==> src/rtl/nyq_i2s_tx_if.sv <==
`default_nettype none
// +------------------------------------------------------------------+
// | nyq_i2s_tx_if : parameter-write, sample-in and I2S-out bundle     |
// | Rev 1.0                                                          |
// +------------------------------------------------------------------+
interface nyq_i2s_tx_if #(
    parameter int ADDR_WIDTH = 5,
    parameter int MEM_WIDTH  = 32,
    parameter int IN_WIDTH   = 24
);
    logic                  WrEn_SI;
    logic [ADDR_WIDTH-1:0] Addr_DI;
    logic [MEM_WIDTH-1:0]  PAR_In_DI;
    logic [IN_WIDTH-1:0]   Smp_In_DI;
    logic                  Smp_Vld_SI;
    logic                  Bclk_CO;
    logic                  Lrck_CO;
    logic                  Sdat_DO;
    logic                  Ovf_SO;
    logic                  Udf_SO;

    modport master (
        output WrEn_SI, Addr_DI, PAR_In_DI, Smp_In_DI, Smp_Vld_SI,
        input  Bclk_CO, Lrck_CO, Sdat_DO, Ovf_SO, Udf_SO
    );

    modport slave (
        input  WrEn_SI, Addr_DI, PAR_In_DI, Smp_In_DI, Smp_Vld_SI,
        output Bclk_CO, Lrck_CO, Sdat_DO, Ovf_SO, Udf_SO
    );
endinterface
`default_nettype wire

==> src/rtl/nyq_i2s_tx.sv <==
`default_nettype none
// +------------------------------------------------------------------+
// | nyq_i2s_tx : one-entry sample buffer + BCLK divider + I2S framer  |
// | Rev 1.0                                                          |
// +------------------------------------------------------------------+
module nyq_i2s_tx #(
    parameter int ADDR_WIDTH = 5,
    parameter int MEM_WIDTH  = 32,
    parameter int IN_WIDTH   = 24,
    parameter int SLOT_WIDTH = 32
) (
    input  logic         Clk_CI,
    input  logic         Rst_RI,
    nyq_i2s_tx_if.slave  bus
);
    localparam int c_BW    = $clog2(2 * SLOT_WIDTH);
    localparam int c_IDX_W = $clog2(IN_WIDTH);

    localparam logic [c_BW-1:0] c_B_LAST = c_BW'(2 * SLOT_WIDTH - 1);
    localparam logic [c_BW-1:0] c_B_IDLE = c_BW'(2 * SLOT_WIDTH - 2);
    localparam logic [c_BW-1:0] c_LR_LO  = c_BW'(SLOT_WIDTH - 2);
    localparam logic [c_BW-1:0] c_LR_HI  = c_BW'(2 * SLOT_WIDTH - 3);

    localparam logic [ADDR_WIDTH-1:0] c_ADDR_DIV  = ADDR_WIDTH'(0);
    localparam logic [ADDR_WIDTH-1:0] c_ADDR_CTRL = ADDR_WIDTH'(1);
    localparam logic [ADDR_WIDTH-1:0] c_ADDR_CLR  = ADDR_WIDTH'(2);

    logic [7:0]          div_q,  div_d;
    logic                en_q,   en_d;
    logic                mute_q, mute_d;
    logic [7:0]          dcnt_q, dcnt_d;
    logic [c_BW-1:0]     b_q,    b_d;
    logic                bclk_q, bclk_d;
    logic                lrck_q, lrck_d;
    logic                sdat_q, sdat_d;
    logic [IN_WIDTH-1:0] hr_q,   hr_d;
    logic [IN_WIDTH-1:0] fr_q,   fr_d;
    logic                full_q, full_d;
    logic                ovf_q,  ovf_d;
    logic                udf_q,  udf_d;

    logic w_clr;
    logic w_fall;
    logic w_load;
    int   w_k;
    logic w_unused_par;

    // Only the low byte of a parameter word carries fields.
    assign w_unused_par = ^bus.PAR_In_DI[MEM_WIDTH-1:8];

    always_comb begin
        div_d  = div_q;
        en_d   = en_q;
        mute_d = mute_q;
        w_clr  = 1'b0;
        if (bus.WrEn_SI) begin
            if (bus.Addr_DI == c_ADDR_DIV) begin
                div_d = bus.PAR_In_DI[7:0];
            end
            if (bus.Addr_DI == c_ADDR_CTRL) begin
                en_d   = bus.PAR_In_DI[0];
                mute_d = bus.PAR_In_DI[1];
            end
            if (bus.Addr_DI == c_ADDR_CLR) begin
                w_clr = 1'b1;
            end
        end
    end

    always_comb begin
        dcnt_d = dcnt_q;
        b_d    = b_q;
        bclk_d = bclk_q;
        lrck_d = lrck_q;
        sdat_d = sdat_q;
        hr_d   = hr_q;
        fr_d   = fr_q;
        full_d = full_q;
        ovf_d  = w_clr ? 1'b0 : ovf_q;
        udf_d  = w_clr ? 1'b0 : udf_q;
        w_fall = 1'b0;
        w_load = 1'b0;
        w_k    = 0;

        if (!en_q) begin
            dcnt_d = 8'd0;
            b_d    = c_B_IDLE;
            bclk_d = 1'b0;
            lrck_d = 1'b0;
            sdat_d = 1'b0;
            fr_d   = '0;
            full_d = 1'b0;
        end else begin
            if (dcnt_q == div_q) begin
                dcnt_d = 8'd0;
                bclk_d = ~bclk_q;
                w_fall = bclk_q;
            end else begin
                dcnt_d = dcnt_q + 8'd1;
            end

            if (w_fall) begin
                b_d    = (b_q == c_B_LAST) ? '0 : b_q + c_BW'(1);
                w_load = (b_d == c_B_LAST);
                lrck_d = (b_d >= c_LR_LO) && (b_d <= c_LR_HI);
            end

            if (w_load) begin
                if (full_q) begin
                    fr_d   = hr_q;
                    full_d = 1'b0;
                end else begin
                    udf_d = 1'b1;
                end
            end

            // A strobe coinciding with a frame load refills the emptied buffer.
            if (bus.Smp_Vld_SI) begin
                hr_d   = bus.Smp_In_DI;
                full_d = 1'b1;
                if (full_q && !w_load) begin
                    ovf_d = 1'b1;
                end
            end

            if (w_fall) begin
                w_k = (int'(b_d) + 1) % SLOT_WIDTH;
                if (w_k < IN_WIDTH) begin
                    sdat_d = fr_d[c_IDX_W'(IN_WIDTH - 1 - w_k)];
                end else begin
                    sdat_d = 1'b0;
                end
            end

            if (mute_q) begin
                sdat_d = 1'b0;
            end
        end
    end

    always_ff @(posedge Clk_CI) begin
        if (Rst_RI) begin
            div_q  <= 8'd0;
            en_q   <= 1'b0;
            mute_q <= 1'b0;
            dcnt_q <= 8'd0;
            b_q    <= c_B_IDLE;
            bclk_q <= 1'b0;
            lrck_q <= 1'b0;
            sdat_q <= 1'b0;
            hr_q   <= '0;
            fr_q   <= '0;
            full_q <= 1'b0;
            ovf_q  <= 1'b0;
            udf_q  <= 1'b0;
        end else begin
            div_q  <= div_d;
            en_q   <= en_d;
            mute_q <= mute_d;
            dcnt_q <= dcnt_d;
            b_q    <= b_d;
            bclk_q <= bclk_d;
            lrck_q <= lrck_d;
            sdat_q <= sdat_d;
            hr_q   <= hr_d;
            fr_q   <= fr_d;
            full_q <= full_d;
            ovf_q  <= ovf_d;
            udf_q  <= udf_d;
        end
    end

    assign bus.Bclk_CO = bclk_q;
    assign bus.Lrck_CO = lrck_q;
    assign bus.Sdat_DO = sdat_q;
    assign bus.Ovf_SO  = ovf_q;
    assign bus.Udf_SO  = udf_q;

endmodule
`default_nettype wire
==> src/flat_wrapper.sv <==
// flat-port wrapper written by rule: the top's interface ports become plain ports
module nyq_i2s_tx_flat 
#(
    parameter int ADDR_WIDTH = 5,
    parameter int MEM_WIDTH  = 32,
    parameter int IN_WIDTH   = 24,
    parameter int SLOT_WIDTH = 32
)
  (Clk_CI, Rst_RI, bus_WrEn_SI, bus_Addr_DI, bus_PAR_In_DI, bus_Smp_In_DI, bus_Smp_Vld_SI, bus_Bclk_CO, bus_Lrck_CO, bus_Sdat_DO, bus_Ovf_SO, bus_Udf_SO);
  nyq_i2s_tx_if #(.ADDR_WIDTH(ADDR_WIDTH), .MEM_WIDTH(MEM_WIDTH), .IN_WIDTH(IN_WIDTH)) bus_i ();
  input  logic Clk_CI;
  input  logic Rst_RI;
  input wire logic [$bits(bus_i.WrEn_SI)-1:0] bus_WrEn_SI;
  input wire logic [$bits(bus_i.Addr_DI)-1:0] bus_Addr_DI;
  input wire logic [$bits(bus_i.PAR_In_DI)-1:0] bus_PAR_In_DI;
  input wire logic [$bits(bus_i.Smp_In_DI)-1:0] bus_Smp_In_DI;
  input wire logic [$bits(bus_i.Smp_Vld_SI)-1:0] bus_Smp_Vld_SI;
  output wire logic [$bits(bus_i.Bclk_CO)-1:0] bus_Bclk_CO;
  output wire logic [$bits(bus_i.Lrck_CO)-1:0] bus_Lrck_CO;
  output wire logic [$bits(bus_i.Sdat_DO)-1:0] bus_Sdat_DO;
  output wire logic [$bits(bus_i.Ovf_SO)-1:0] bus_Ovf_SO;
  output wire logic [$bits(bus_i.Udf_SO)-1:0] bus_Udf_SO;
  assign bus_i.WrEn_SI = bus_WrEn_SI;
  assign bus_i.Addr_DI = bus_Addr_DI;
  assign bus_i.PAR_In_DI = bus_PAR_In_DI;
  assign bus_i.Smp_In_DI = bus_Smp_In_DI;
  assign bus_i.Smp_Vld_SI = bus_Smp_Vld_SI;
  assign bus_Bclk_CO = bus_i.Bclk_CO;
  assign bus_Lrck_CO = bus_i.Lrck_CO;
  assign bus_Sdat_DO = bus_i.Sdat_DO;
  assign bus_Ovf_SO = bus_i.Ovf_SO;
  assign bus_Udf_SO = bus_i.Udf_SO;
  nyq_i2s_tx #(.ADDR_WIDTH(ADDR_WIDTH), .MEM_WIDTH(MEM_WIDTH), .IN_WIDTH(IN_WIDTH), .SLOT_WIDTH(SLOT_WIDTH)) u_core (.Clk_CI(Clk_CI), .Rst_RI(Rst_RI), .bus(bus_i));
endmodule
==> config.mk <==
export PLATFORM = ihp-sg13g2
export DESIGN_NAME = nyq_i2s_tx_flat
export DESIGN_NICKNAME = d
export VERILOG_FILES = /design/src/rtl/nyq_i2s_tx_if.sv /design/src/rtl/nyq_i2s_tx.sv /design/src/flat_wrapper.sv
export SDC_FILE = /design/constraint.sdc
export NUM_CORES = 1
export LEC_CHECK = 0
export ABC_AREA = 1
export BUFFER_PORTS_ARGS = -buffer_cell sg13g2_buf_2
export CAP_MARGIN = 20
export CORE_UTILIZATION = 40
export DETAILED_ROUTE_END_ITERATION = 8
export MAX_ROUTING_LAYER = Metal4
export PLACE_DENSITY = 0.7
export SETUP_SLACK_MARGIN = 0.5
export SYNTH_ARGS = -nofsm -noshare
export SYNTH_HDL_FRONTEND = slang
export SYNTH_SLANG_ARGS = --single-unit
==> constraint.sdc <==
create_clock -name Clk_CI -period 3.77 [get_ports Clk_CI]
set_input_delay 0.754 -clock Clk_CI [delete_from_list [all_inputs] [get_ports Clk_CI]]
set_output_delay 0.754 -clock Clk_CI [all_outputs]
set_load 0.005 [all_outputs]
# Yosys cells after proc, flatten, opt, wreduce, memory -nomap -nowiden
# Index checks and enable logic that the tools add are counted.
# op_classes
order_cmp,4
muxes,26
n_eq_ne,5
add_sub_neg,4
n_reduce_logical,12
bitwise,3
# ops
operator,n
$mux 24,3
$mux 1,19
$mux 6,3
$eq 6x6->1 const B,2
$add 8x1->8 const B,1
$eq 8x8->1,1
$lt 5x7->1 const B,1
$add 6x1->6 const B,1
$ge 6x5->1 const B,1
$le 6x6->1 const B,1
$lt 6x6->1 const B,1
$reduce_and 2->1,3
$reduce_or 3->1,2
$add 5x1->5 const B,1
$bmux 1 s5,1
$eq 5x1->1 const B,1
$eq 5x2->1 const B,1
$logic_not 5->1,1
$reduce_or 5->1,1
$sub 5x5->5 const A,1
$logic_and 1x1->1,2
$not 1->1,2
$reduce_bool 2->1,1
$reduce_or 2->1,1
other kinds (2),2
# word_totals
reg_bits,78
in_bits,65

# Longest topological paths before layout
# Gate-level depths: netlist (run 1).
# logic_depth
word_depth,11
depth_mapped,19
mapped_depth_nobuf,19

# Worst setup path after synthesis (run 1)
# Ideal clock, no wire load.
# synth_timing
kind,input to register
startpoint,input port bus_Addr_DI[2]
endpoint,register u_core.div_q[5]
slack_ns,2.248
setup_ns,0.126
n_path_buf,2
cell_stages,6
arrival_ns,1.396
path_cell_list,nor3_1 -> nand3_1 -> buf_1 -> buf_1 -> o21ai_1 -> a21oi_1
# synth_between
elab_chain_len,2
# synth_rtl
item,line_no,text
from (decl),flat_wrapper.sv:14,input wire logic [$bits(bus_i.Addr_DI)-1:0] bus_Addr_DI;
$logic_not 5->1,nyq_i2s_tx.sv:57,if (bus.Addr_DI == c_ADDR_DIV) begin
$reduce_and 2->1 (no source line),n/a,
to (signal assigned),nyq_i2s_tx.sv:157,div_q <= div_d;
to (decl),nyq_i2s_tx.sv:28,"logic [7:0] div_q, div_d;"
# Every way passes these cells.
# A chain may end at the register's enable or synchronous reset.

# Worst setup path after layout (run 1)
# layout_timing
startpoint,register u_core.dcnt_q[1]
endpoint,register u_core.sdat_q (netlist: u_core.bus.Sdat_DO)
# layout_between
elab_chain_len,11
word_cells_on_any_way,18
cone_classes,add/sub (2); order compare (1); eq/ne (1); mux (12); bitwise (1); reduce/logical (1)
# layout_rtl
item,line_no,text
from (decl),nyq_i2s_tx.sv:31,"logic [7:0] dcnt_q, dcnt_d;"
from (signal assigned),nyq_i2s_tx.sv:160,dcnt_q <= dcnt_d;
$eq 8x8->1 *,nyq_i2s_tx.sv:94,if (dcnt_q == div_q) begin
$mux 1 *,nyq_i2s_tx.sv:94,
$mux 1 *,nyq_i2s_tx.sv:85,if (!en_q) begin
$mux 6 or $mux 1 (tied branches),nyq_i2s_tx.sv:102,if (w_fall) begin
$mux 6 or $mux 1 (tied branches),nyq_i2s_tx.sv:85,
$add 5x1->5 or $mux 24 (tied branches),"nyq_i2s_tx.sv:127, nyq_i2s_tx.sv:108",
$sub 5x5->5 or $mux 24 (tied branches),"nyq_i2s_tx.sv:129, nyq_i2s_tx.sv:85",
$bmux 1 s5,nyq_i2s_tx.sv:129,sdat_d = fr_d[c_IDX_W'(IN_WIDTH - 1 - w_k)];
$mux 1 (not written as such) (2 in a row),nyq_i2s_tx.sv:129,
$mux 1,nyq_i2s_tx.sv:128,if (w_k < IN_WIDTH) begin
to (signal assigned),nyq_i2s_tx.sv:164,sdat_q <= sdat_d;
to (decl),nyq_i2s_tx.sv:35,"logic sdat_q, sdat_d;"
# Mark *: on every way between the ends. The rest lies on a longest branch, timed or not. The select of a mux whose other input is x is not followed.

==> impl_metrics.json, run 1 <==
{
  "fp.dieW_um": 167.2,
  "finalCriticalPeriod_ns": 2.405,
  "core.rowCount": 34,
  "pwr-share-clk": 0.314,
  "grt_pass1_wl_um": 18490,
  "layout.nets": 667,
  "fin_crit_sh": 0.6380,
  "cpPeakStageDelay_ns": 0.36,
  "netlist_instances": 455,
  "tightest_slew_ns": 0.3483,
  "drtIter0Drc": 87,
  "ys_types": 23,
  "overflow": 0,
  "synth_area_leaders": "dfrbpq_1 55%, a21oi_1 7.5%, nand3_1 6.4%",
  "avgSynthCellArea_um2": 15.36,
  "intPower_mw": 1.454,
  "start_util": 0.4135,
  "die-area_mm2": 0.02795,
  "p_comb_frac": 0.025,
  "tap_cells": 0,
  "synth_top_area_share": 0.5467,
  "violations": "max-fanout violations",
  "dp_hpwl_um": 9036,
  "clock_sinks": 78,
  "crit_chain": "xnor2_1 > nand2_1 > nor2_2 > nand3_1 > nor3_2 > nand2_2 > buf_1 > buf_1 > buf_1 > nor2_1 > a21oi_1 > nor2_1 > nor2_1 > nand2_1 > nand2_1 > nand2_1 > nand2_1 > nor2_1 > nor2b_1 > nor2b_1",
  "drv_slew": 0,
  "ir_worst_vdd_mv": 1.760,
  "grt_use_metal4": 0,
  "min_path_cells": 2,
  "netlist_top_cells_count": "78 x dfrbpq_1, 58 x a21oi_1, 54 x nand2_1",
  "arrival_ns": 2.62,
  "rr_worst_depth": 20,
  "routedWlPerCell_um": 18.63,
  "drive_above_1_share": 0.1246,
  "cts_tree": "done",
  "setup-tns-final_ns": 0,
  "synth-warning-count": 1,
  "crit_top_cell": "nand2_1",
  "grt_pass1_vias": 3225,
  "required_ns": 3.98,
  "finalSetupViolCount": 0,
  "fill_cells": 1002,
  "pwr-share-seq": 0.661,
  "end_kind": "flop",
  "portBuffers": 45,
  "grt_busiest_layer": "Metal2",
  "syn_area_mm2": 0.006989,
  "post-synth-top-count-cell": "dfrbpq_1",
  "fmax_mhz": 415.8,
  "ctsLongestPathBuffers": 2,
  "grt_use_total": 0.07863,
  "fp.coreArea_mm2": 0.01690,
  "dr.pass1.iters": 4,
  "synthFlopType": "dfrbpq_1",
  "yosys.area.top_type": "dfrbpq_1",
  "via_per_inst": 5.174,
  "clkTransAtPathRegs_ns": 0.03,
  "switching_share": 0.1399,
  "cts_setup_buffers": 0,
  "pin_count": 70,
  "synth-seq-cells": 78,
  "slew_headroom": 0.8611,
  "layout-area-overhead-vs-synth_pct": 20.07,
  "drt-total-wl_um": 11210,
  "htree_levels": 4,
  "cts_root_buffer": "buf_4",
  "numCtsBuffers": 17,
  "antenna_cells": 0,
  "postRouteAntennaNets": 0,
  "maxCapViolations": 0,
  "timing.final.hold_violations": 0,
  "antenna_found_initial": 0,
  "rsz0062_at_grt": "false",
  "cp_slowest_cell": "nor3_2",
  "die_h_um": 167.2,
  "clk_latency_ns": 0.33,
  "status": "complete, but fails checks",
  "fin_skew_ns": 0.004165,
  "post-route-util": 0.4965,
  "p_switching_mw": 0.2365,
  "synth-seq-area-share": 0.5467,
  "crit_type": "flop to flop",
  "crit_fanout": 8,
  "grt_use_metal3": 0.08501,
  "ctsResizeCount": 0,
  "grt_start_max_net_pins": 17,
  "vias": 3115,
  "use_metal2": 0.1488,
  "drv_fanout": 1,
  "start_kind": "flop",
  "hp-class": "flop to flop",
  "fin_total_pwr_mw": 1.691,
  "drc": 0,
  "power_density_mw_per_mm2": 201.5,
  "place.gp.congestion": 0.5848,
  "power_leakage_nw": 563.5,
  "hold_buffers": 0
}
registers in the layout (all words and copies together), names as in the netlist, 6 cells and up:
signal,count
u_core.div_q,8
u_core.b_q,6
u_core.fr_q,24
u_core.dcnt_q,8
u_core.hr_q,24
layout by cell type (no fill, tap or decap):
cell type,count
a21o_1,1
a21oi_1,58
and3_1,6
buf_1,27
buf_2,45
buf_4,1
buf_8,16
dfrbpq_1,78
inv_1,53
inv_2,3
nand2_1,54
nand2_2,4
nand2b_1,12
nand3_1,49
nand4_1,2
nor2_1,39
nor2_2,4
nor2b_1,6
nor2b_2,1
nor3_1,9
nor3_2,1
o21ai_1,40
tiehi,78
xnor2_1,12
xor2_1,3
metrics by stage:
step	setup slack (ns)	hold slack (ns)	instances	cell area, um2
3_3_place_gp	1.415	0.2783	583	7989
6_report	1.365	0.2874	602	8392
3_5_place_dp	1.345	0.2813	583	7989
4_1_cts	1.332	0.2910	602	8392
5_1_grt	1.011	0.3109	602	8392
2_1_floorplan	2.248	0.2658	532	7548
power by group through the flow:
stage	Clock (mW)	Combinational, mW	Sequential [mW]
final	0.530	0.0430	1.12
after global routing	0.574	0.0487	1.12
after CTS	0.542	0.0417	1.12
after detailed placement	0	0.0416	1.13
after global placement	0	0.0406	1.13
after floorplan	0	0.0228	1.13
layout make-up:
type / count / area (um2) / share of cell area
clock inverter: 2 / 10.89 / 0.001297
tie: 78 / 566.1 / 0.06746
multi-input combinational: 301 / 2698 / 0.3215
clock buffer: 17 / 391.9 / 0.04670
timing repair buffer: 72 / 604.2 / 0.07200
sequential: 78 / 3821 / 0.4554
inverter: 54 / 299.4 / 0.03568
per-layer routing:
metal | vias up | wire (um)
Metal1 | 1766 | -
Metal2 | 1317 | 6489
Metal3 | 32 | 4638
Metal4 | 0 | 86
Metal5 | - | 0
worst paths after layout:
check                   start                  to  slack, ns
min            u_core.hr_q[5]      u_core.hr_q[5]       0.29
max reg2reg  u_core.dcnt_q[1]  u_core.bus.Sdat_DO       1.36
max          u_core.dcnt_q[1]  u_core.bus.Sdat_DO       1.36
min reg2reg    u_core.hr_q[5]      u_core.hr_q[5]       0.29
critical path, delay by kind of cell, from the launching register on:
| family | cells | cell delay (ns) |
|---|---|---|
| AO/OA/AOI/OAI | 1 | 0.06 |
| XOR/XNOR | 1 | 0.10 |
| buffers and inverters | 3 | 0.41 |
| flip-flops | 1 | 0.21 |
| AND/OR/NAND/NOR | 15 | 1.50 |
cell families (layout without fill, tap and decap cells):
family	Yosys count	after routing	share of synthesized area
other	1	78	0.001038
XOR/XNOR	15	15	0.03115
AND/OR/NAND/NOR	187	187	0.2259
buffers and inverters	75	145	0.06620
AO/OA/AOI/OAI	99	99	0.1290
flip-flops	78	78	0.5467
Note: power is estimated with default switching activity, not from simulation.
==> run 2: changes to the inputs <==
--- a/config.mk
+++ b/config.mk
@@ -5,13 +5,13 @@
 export SDC_FILE = /design/constraint.sdc
 export NUM_CORES = 1
 export LEC_CHECK = 0
-export ABC_AREA = 1
+export ABC_AREA = 0
 export BUFFER_PORTS_ARGS = -buffer_cell sg13g2_buf_2
 export CAP_MARGIN = 20
 export CORE_UTILIZATION = 40
 export DETAILED_ROUTE_END_ITERATION = 8
 export MAX_ROUTING_LAYER = Metal4
-export PLACE_DENSITY = 0.7
+export PLACE_DENSITY = 0.69
 export SETUP_SLACK_MARGIN = 0.5
 export SYNTH_ARGS = -nofsm -noshare
 export SYNTH_HDL_FRONTEND = slang
==> constraint.sdc (replaced) <==
create_clock -name Clk_CI -period 2.5 [get_ports Clk_CI]
set_input_delay 0.5 -clock Clk_CI [delete_from_list [all_inputs] [get_ports Clk_CI]]
set_output_delay 0.5 -clock Clk_CI [all_outputs]
set_load 0.005 [all_outputs]
==> run 2 against run 1 <==
  * Combinational power grew 23%
  * Power grew 83%
  * Via count grew 14%
  * Worst setup slack lost 0.66 ns
  * Hold slack gained 0.0043 ns
  * Utilization grew 0.62 points
  * First-iteration DRC count grew 76%
  * Highest routed layer unchanged
  * The flow still finishes with violations (max-fanout violations)
  * Largest cell class unchanged
  * Count of clock-buffer cells in the layout is the same
==> impl_metrics.json, run 2 <==
{
  "timing.final.hold_violations": 0,
  "required_ns": 2.65,
  "dr.pass1.iters": 4,
  "status": "complete, but fails checks",
  "synthFlopType": "dfrbpq_1",
  "setup-tns-final_ns": 0,
  "fill_cells": 1113,
  "synth-seq-area-share": 0.4878,
  "finalCriticalPeriod_ns": 1.793,
  "power_leakage_nw": 630.1,
  "hold_buffers": 0,
  "synthSimpleGateAreaFrac": 0.2416,
  "grt_use_total": 0.08848,
  "hp-class": "flop to flop",
  "place.gp.congestion": 0.5868,
  "start_util": 0.4135,
  "via_per_inst": 5.465,
  "synth_compound_area_frac": 0.1181,
  "layout-area-overhead-vs-synth_pct": 21.57,
  "cts_setup_buffers": 0,
  "final_cell_mix": "124 x nand2_1, 78 x dfrbpq_1, 78 x tiehi",
  "end_kind": "flop",
  "clk_latency_ns": 0.30,
  "setup_ws_ns": 0.7070,
  "slew_headroom": 0.8978,
  "grt_start_max_net_pins": 17,
  "switching_share": 0.1414,
  "ys_types": 33,
  "ctsLongestPathBuffers": 2,
  "die-area_mm2": 0.03060,
  "synth_comb_area_leader": "simple AND/OR/NAND/NOR gates",
  "overflow": 0,
  "yosys.area.top_type": "dfrbpq_1",
  "post-synth-top-count-cell": "nand2_1",
  "synth-warning-count": 1,
  "p_comb_frac": 0.017,
  "final_common_cell": "nand2_1",
  "cts_tree": "done",
  "synth_area_leaders": "dfrbpq_1 49%, nand2_1 11%, a21oi_1 8.0%",
  "crit_chain": "xor2_1 > nor4_2 > and3_1 > buf_1 > buf_1 > o21ai_1 > nand2_1 > a221oi_1 > nand2b_1 > a221oi_1",
  "fmax_mhz": 557.7,
  "routedWlPerCell_um": 20.84,
  "antenna_found_initial": 0,
  "cpPeakStageDelay_ns": 0.29,
  "dp_hpwl_um": 10440,
  "portBuffers": 45,
  "muxShareOfSynthArea": 0.05374,
  "pin_count": 70,
  "synth-seq-cells": 78,
  "cp_slowest_cell": "and3_1",
  "postRouteAntennaNets": 0,
  "cts_root_buffer": "buf_8",
  "layout.nets": 714,
  "ir_worst_vdd_mv": 4.426,
  "tap_cells": 0,
  "cp.buffers_inverters": 2,
  "grt_pass1_vias": 3697,
  "clkTransAtPathRegs_ns": 0.03,
  "htree_levels": 4,
  "antenna_cells": 0,
  "drive_above_1_share": 0.1017,
  "pre_cts_slack_ns": 0.6463,
  "power_density_mw_per_mm2": 325.6,
  "violations": "max-fanout violations",
  "drt-total-wl_um": 13530,
  "fin_skew_ns": 0.004089,
  "pwr-share-seq": 0.542,
  "drc": 0,
  "path_delay_family": "simple AND/OR/NAND/NOR gates",
  "core.rowCount": 36,
  "crit_fanout": 7,
  "fp.coreArea_mm2": 0.01894,
  "die_h_um": 174.9,
  "start_kind": "flop",
  "fin_crit_sh": 0.7172,
  "intPower_mw": 2.662,
  "avgSynthCellArea_um2": 15.76,
  "drv_fanout": 1,
  "ctsResizeCount": 0,
  "netlist_top_cells_count": "124 x nand2_1, 78 x dfrbpq_1, 69 x a21oi_1",
  "pwr-share-clk": 0.441,
  "rsz0062_at_grt": "false",
  "crit_type": "flop to flop",
  "numCtsBuffers": 17,
  "finalSetupViolCount": 0,
  "vias": 3547,
  "top_regs": "u_core.fr_q: 24 flops, u_core.hr_q: 24 flops",
  "grt_pass1_wl_um": 22480,
  "syn_area_mm2": 0.007833,
  "drv_slew": 0,
  "synth_xor_area_frac": 0.04077,
  "maxCapViolations": 0,
  "clock_sinks": 78,
  "netlist_instances": 497,
  "synth_top_area_share": 0.4878,
  "drtIter0Drc": 153,
  "arrival_ns": 1.94,
  "p_switching_mw": 0.4384,
  "tightest_slew_ns": 0.2561,
  "fp.dieW_um": 174.9
}
## run 2: cell families (layout without fill, tap and decap cells)
kind of cell    Yosys count  count (layout)
xor+xnor                 22              22
mux                      21              21
simple gates            231             231
other cells               1              78
flops                    78              78
compound gates           97              97
buf+inv                  47             122
## run 2: stage by stage
step	power (mW)	hold WS, ns	area (um2)	utilization	cells
final	3.101	0.2917	9522	0.5027	649
after global routing	3.178	0.3113	9522	0.5027	649
after CTS	3.120	0.2930	9500	0.5015	647
after detailed placement	1.747	0.2838	8740	0.4614	628
after global placement	1.746	0.2814	8740	0.4614	628
after floorplan	1.721	0.2732	8392	-	574
## run 2: power by group through the flow
stage	combinational, mW	clock [mW]	sequential, mW
6_report	0.0527	1.37	1.68
3_3_place_gp	0.0492	0	1.70
3_5_place_dp	0.0502	0	1.70
4_1_cts	0.0505	1.39	1.68
2_1_floorplan	0.0249	0	1.70
5_1_grt	0.0599	1.44	1.68
## run 2: per-layer routing
layer / track usage / vias up / wire length, um / share of wire
Metal3: 0.09233 / 50 / 5514 / 0.41
Metal1: - / 1953 / - / -
Metal5: - / - / 0 / 0
Metal2: 0.1719 / 1544 / 7752 / 0.57
Metal4: 0 / 0 / 261 / 0.019
## run 2: area by class of cell
| type | instances | area, um2 | share of cell area |
|---|---|---|---|
| tie cells | 78 | 566.1 | 0.05945 |
| clock buffers | 17 | 749.3 | 0.07870 |
| multi-input cells | 371 | 3558 | 0.3737 |
| clock inverters | 2 | 10.89 | 0.001143 |
| inverters | 11 | 59.88 | 0.006288 |
| flip-flops and latches | 78 | 3821 | 0.4013 |
| repair buffers | 92 | 756.6 | 0.07946 |
## run 2: worst register-to-register path: stages (launching register included)
cell      delay (ns)
dfrbpq_1        0.21
xor2_1          0.13
nor4_2          0.22
and3_1          0.29
buf_1           0.20
buf_1           0.17
o21ai_1         0.08
nand2_1         0.05
a221oi_1        0.07
nand2b_1        0.10
a221oi_1        0.14
## run 2: final timing paths
path                                        from                 end  slack, ns  cells after the start
worst max-delay path            u_core.dcnt_q[5]  u_core.bus.Sdat_DO       0.71                     10
worst min-delay path             u_core.hr_q[12]     u_core.fr_q[12]       0.29                      2
worst max register to register  u_core.dcnt_q[5]  u_core.bus.Sdat_DO       0.71                     10
worst min register to register   u_core.hr_q[12]     u_core.fr_q[12]       0.29                      2
==> run 3: changes to the inputs <==
--- a/config.mk
+++ b/config.mk
@@ -11,7 +11,7 @@
 export CORE_UTILIZATION = 40
 export DETAILED_ROUTE_END_ITERATION = 8
 export MAX_ROUTING_LAYER = Metal4
-export PLACE_DENSITY = 0.69
+export PLACE_DENSITY = 0.71
 export SETUP_SLACK_MARGIN = 0.5
 export SYNTH_ARGS = -nofsm -noshare
 export SYNTH_HDL_FRONTEND = slang
==> constraint.sdc (replaced) <==
create_clock -name Clk_CI -period 1.61 [get_ports Clk_CI]
set_input_delay 0.322 -clock Clk_CI [delete_from_list [all_inputs] [get_ports Clk_CI]]
set_output_delay 0.322 -clock Clk_CI [all_outputs]
set_load 0.005 [all_outputs]
==> run 3 against run 2 <==
  * The flow still finishes with violations (max-fanout violations)
  * Count of clock-buffer cells in the layout is 13 higher
  * Design area increased by 13%
  * Sequential power grew 55%
  * First-iteration DRC count is 12% higher
  * Highest routed layer unchanged
==> impl_metrics.json, run 3 (synthesis results as in run 2) <==
{
  "status": "complete, but fails checks",
  "violations": "max-fanout violations",
  "maxCapViolations": 0,
  "hp-class": "input port to flop",
  "grt_pass1_vias": 4011,
  "fin_crit_sh": 0.9765,
  "final_common_cell": "tiehi",
  "drc": 0,
  "core.rowCount": 36,
  "fmax_mhz": 636.1,
  "finalSetupViolCount": 0,
  "slew_headroom": 0.8984,
  "crit_type": "flop to flop",
  "dpl_cell_area_mm2": 0.009101,
  "drt-total-wl_um": 14910,
  "tap_cells": 0,
  "power_density_mw_per_mm2": 456.7,
  "antenna_found_initial": 0,
  "cts_root_buffer": "buf_8",
  "die-area_mm2": 0.03060,
  "pwr-share-seq": 0.530,
  "p_comb_frac": 0.018,
  "routedWlPerCell_um": 21.30,
  "portBuffers": 45,
  "grt_pass1_wl_um": 24190,
  "numCtsBuffers": 17,
  "tightest_slew_ns": 0.2547,
  "dp_hpwl_um": 10900,
  "fin_skew_ns": 0.01617,
  "start_util": 0.4135,
  "drtIter0Drc": 172,
  "cts_tree": "done",
  "arrival_ns": 1.74,
  "clock_sinks": 78,
  "start_kind": "flop",
  "clk_latency_ns": 0.30,
  "layout-area-overhead-vs-synth_pct": 37.85,
  "fin_cells": 700,
  "drive_above_1_share": 0.2643,
  "final_cell_mix": "78 x tiehi, 75 x nand2_1, 69 x buf_1, 69 x dfrbpq_1, 51 x buf_2",
  "ctsLongestPathBuffers": 2,
  "switching_share": 0.1426,
  "clkTransAtPathRegs_ns": 0.03,
  "drv_slew": 0,
  "stdcell_area_mm2": 0.01080,
  "pwr-share-clk": 0.453,
  "rsz0062_at_grt": "true",
  "timing.final.hold_violations": 0,
  "grt_use_total": 0.09455,
  "top_regs": "u_core.fr_q: 24 flops, u_core.hr_q: 24 flops",
  "end_kind": "flop",
  "dr.pass1.iters": 4,
  "required_ns": 1.77,
  "dp_cells": 649,
  "die_h_um": 174.9,
  "postRouteAntennaNets": 0,
  "p_switching_mw": 0.7032,
  "antenna_cells": 0,
  "drv_fanout": 1,
  "finalCriticalPeriod_ns": 1.572,
  "layout.nets": 752,
  "fp.coreArea_mm2": 0.01894,
  "power_leakage_nw": 582.2,
  "ir_worst_vdd_mv": 5.955,
  "overflow": 0,
  "grt_start_max_net_pins": 17,
  "fp.dieW_um": 174.9,
  "intPower_mw": 4.228,
  "crit_fanout": 8,
  "place.gp.congestion": 0.5966,
  "via_per_inst": 5.469,
  "pin_count": 70,
  "fin_total_pwr_mw": 4.931,
  "htree_levels": 4,
  "vias": 3828
}
-- run 3: area by class of cell --
| cell class | count | area (um2) |
|---|---|---|
| Clock buffer | 30 | 843.7 |
| Clock inverter | 2 | 10.89 |
| Fill cell | 1007 | 8145 |
| Inverter | 11 | 59.88 |
| Multi-Input combinational cell | 371 | 3912 |
| Sequential cell | 78 | 3837 |
| Tie cell | 78 | 566.1 |
| Timing Repair Buffer | 130 | 1568 |
-- run 3: timing repair --
| item | CTS | global route |
|---|---|---|
| pin swaps | 22 | 23 |
| gates resized for setup | 55 | 53 |
| endpoints found under the setup margin | 40 | 44 |
| setup buffers | 14 | 5 |
| cloned | 0 | 0 |
| hold buffers | 0 | 0 |
-- run 3: stage by stage --
step                 TNS (ns)  hold slack (ns)  utilization  setup slack, ns
global placement    -0.002796           0.2865       0.4805        -0.002796
global route           -1.114           0.1686       0.5700         -0.07020
detailed placement   -0.01566           0.2903       0.4805         -0.01566
floorplan                   0           0.2777            -           0.1740
CTS                         0           0.1776       0.5491          0.03306
finish                      0           0.1918       0.5700          0.03784
-- run 3: critical path, stage by stage, from the launching register on --
cell	delay, ns
dfrbpq_2	0.19
xor2_1	0.11
nor4_2	0.21
nand3_1	0.16
buf_8	0.13
buf_8	0.08
buf_16	0.07
buf_1	0.07
nor2_2	0.08
buf_8	0.12
buf_2	0.09
nand2_2	0.05
a21oi_2	0.07
-- run 3: power by group through the flow --
stage / Sequential [mW] / Clock (mW) / Combinational [mW]
after floorplan: 2.63 / 0 / 0.0396
after global placement: 2.63 / 0 / 0.0780
after detailed placement: 2.63 / 0 / 0.0796
after CTS: 2.61 / 2.27 / 0.0816
after global routing: 2.61 / 2.37 / 0.0979
final: 2.61 / 2.23 / 0.0866
-- run 3: layer usage --
layer	GRT usage	vias to the layer above	share of wire	routed length, um
Metal5	-	-	0	0
Metal4	0.0004435	0	0.055	813
Metal3	0.09910	120	0.39	5744
Metal2	0.1827	1663	0.56	8350
Metal1	-	2045	-	-
-- run 3: worst paths after layout --
| path | startpoint | endpoint | slack [ns] | cells past startpoint |
|---|---|---|---|---|
| setup / recovery | u_core.div_q[7] | u_core.fr_q[3] | 0.04 | 12 |
| hold / removal | bus_PAR_In_DI[5] | u_core.div_q[5] | 0.19 | 3 |
| setup reg to reg | u_core.div_q[7] | u_core.fr_q[3] | 0.04 | 12 |
| hold reg to reg | u_core.hr_q[8] | u_core.fr_q[8] | 0.30 | 2 |
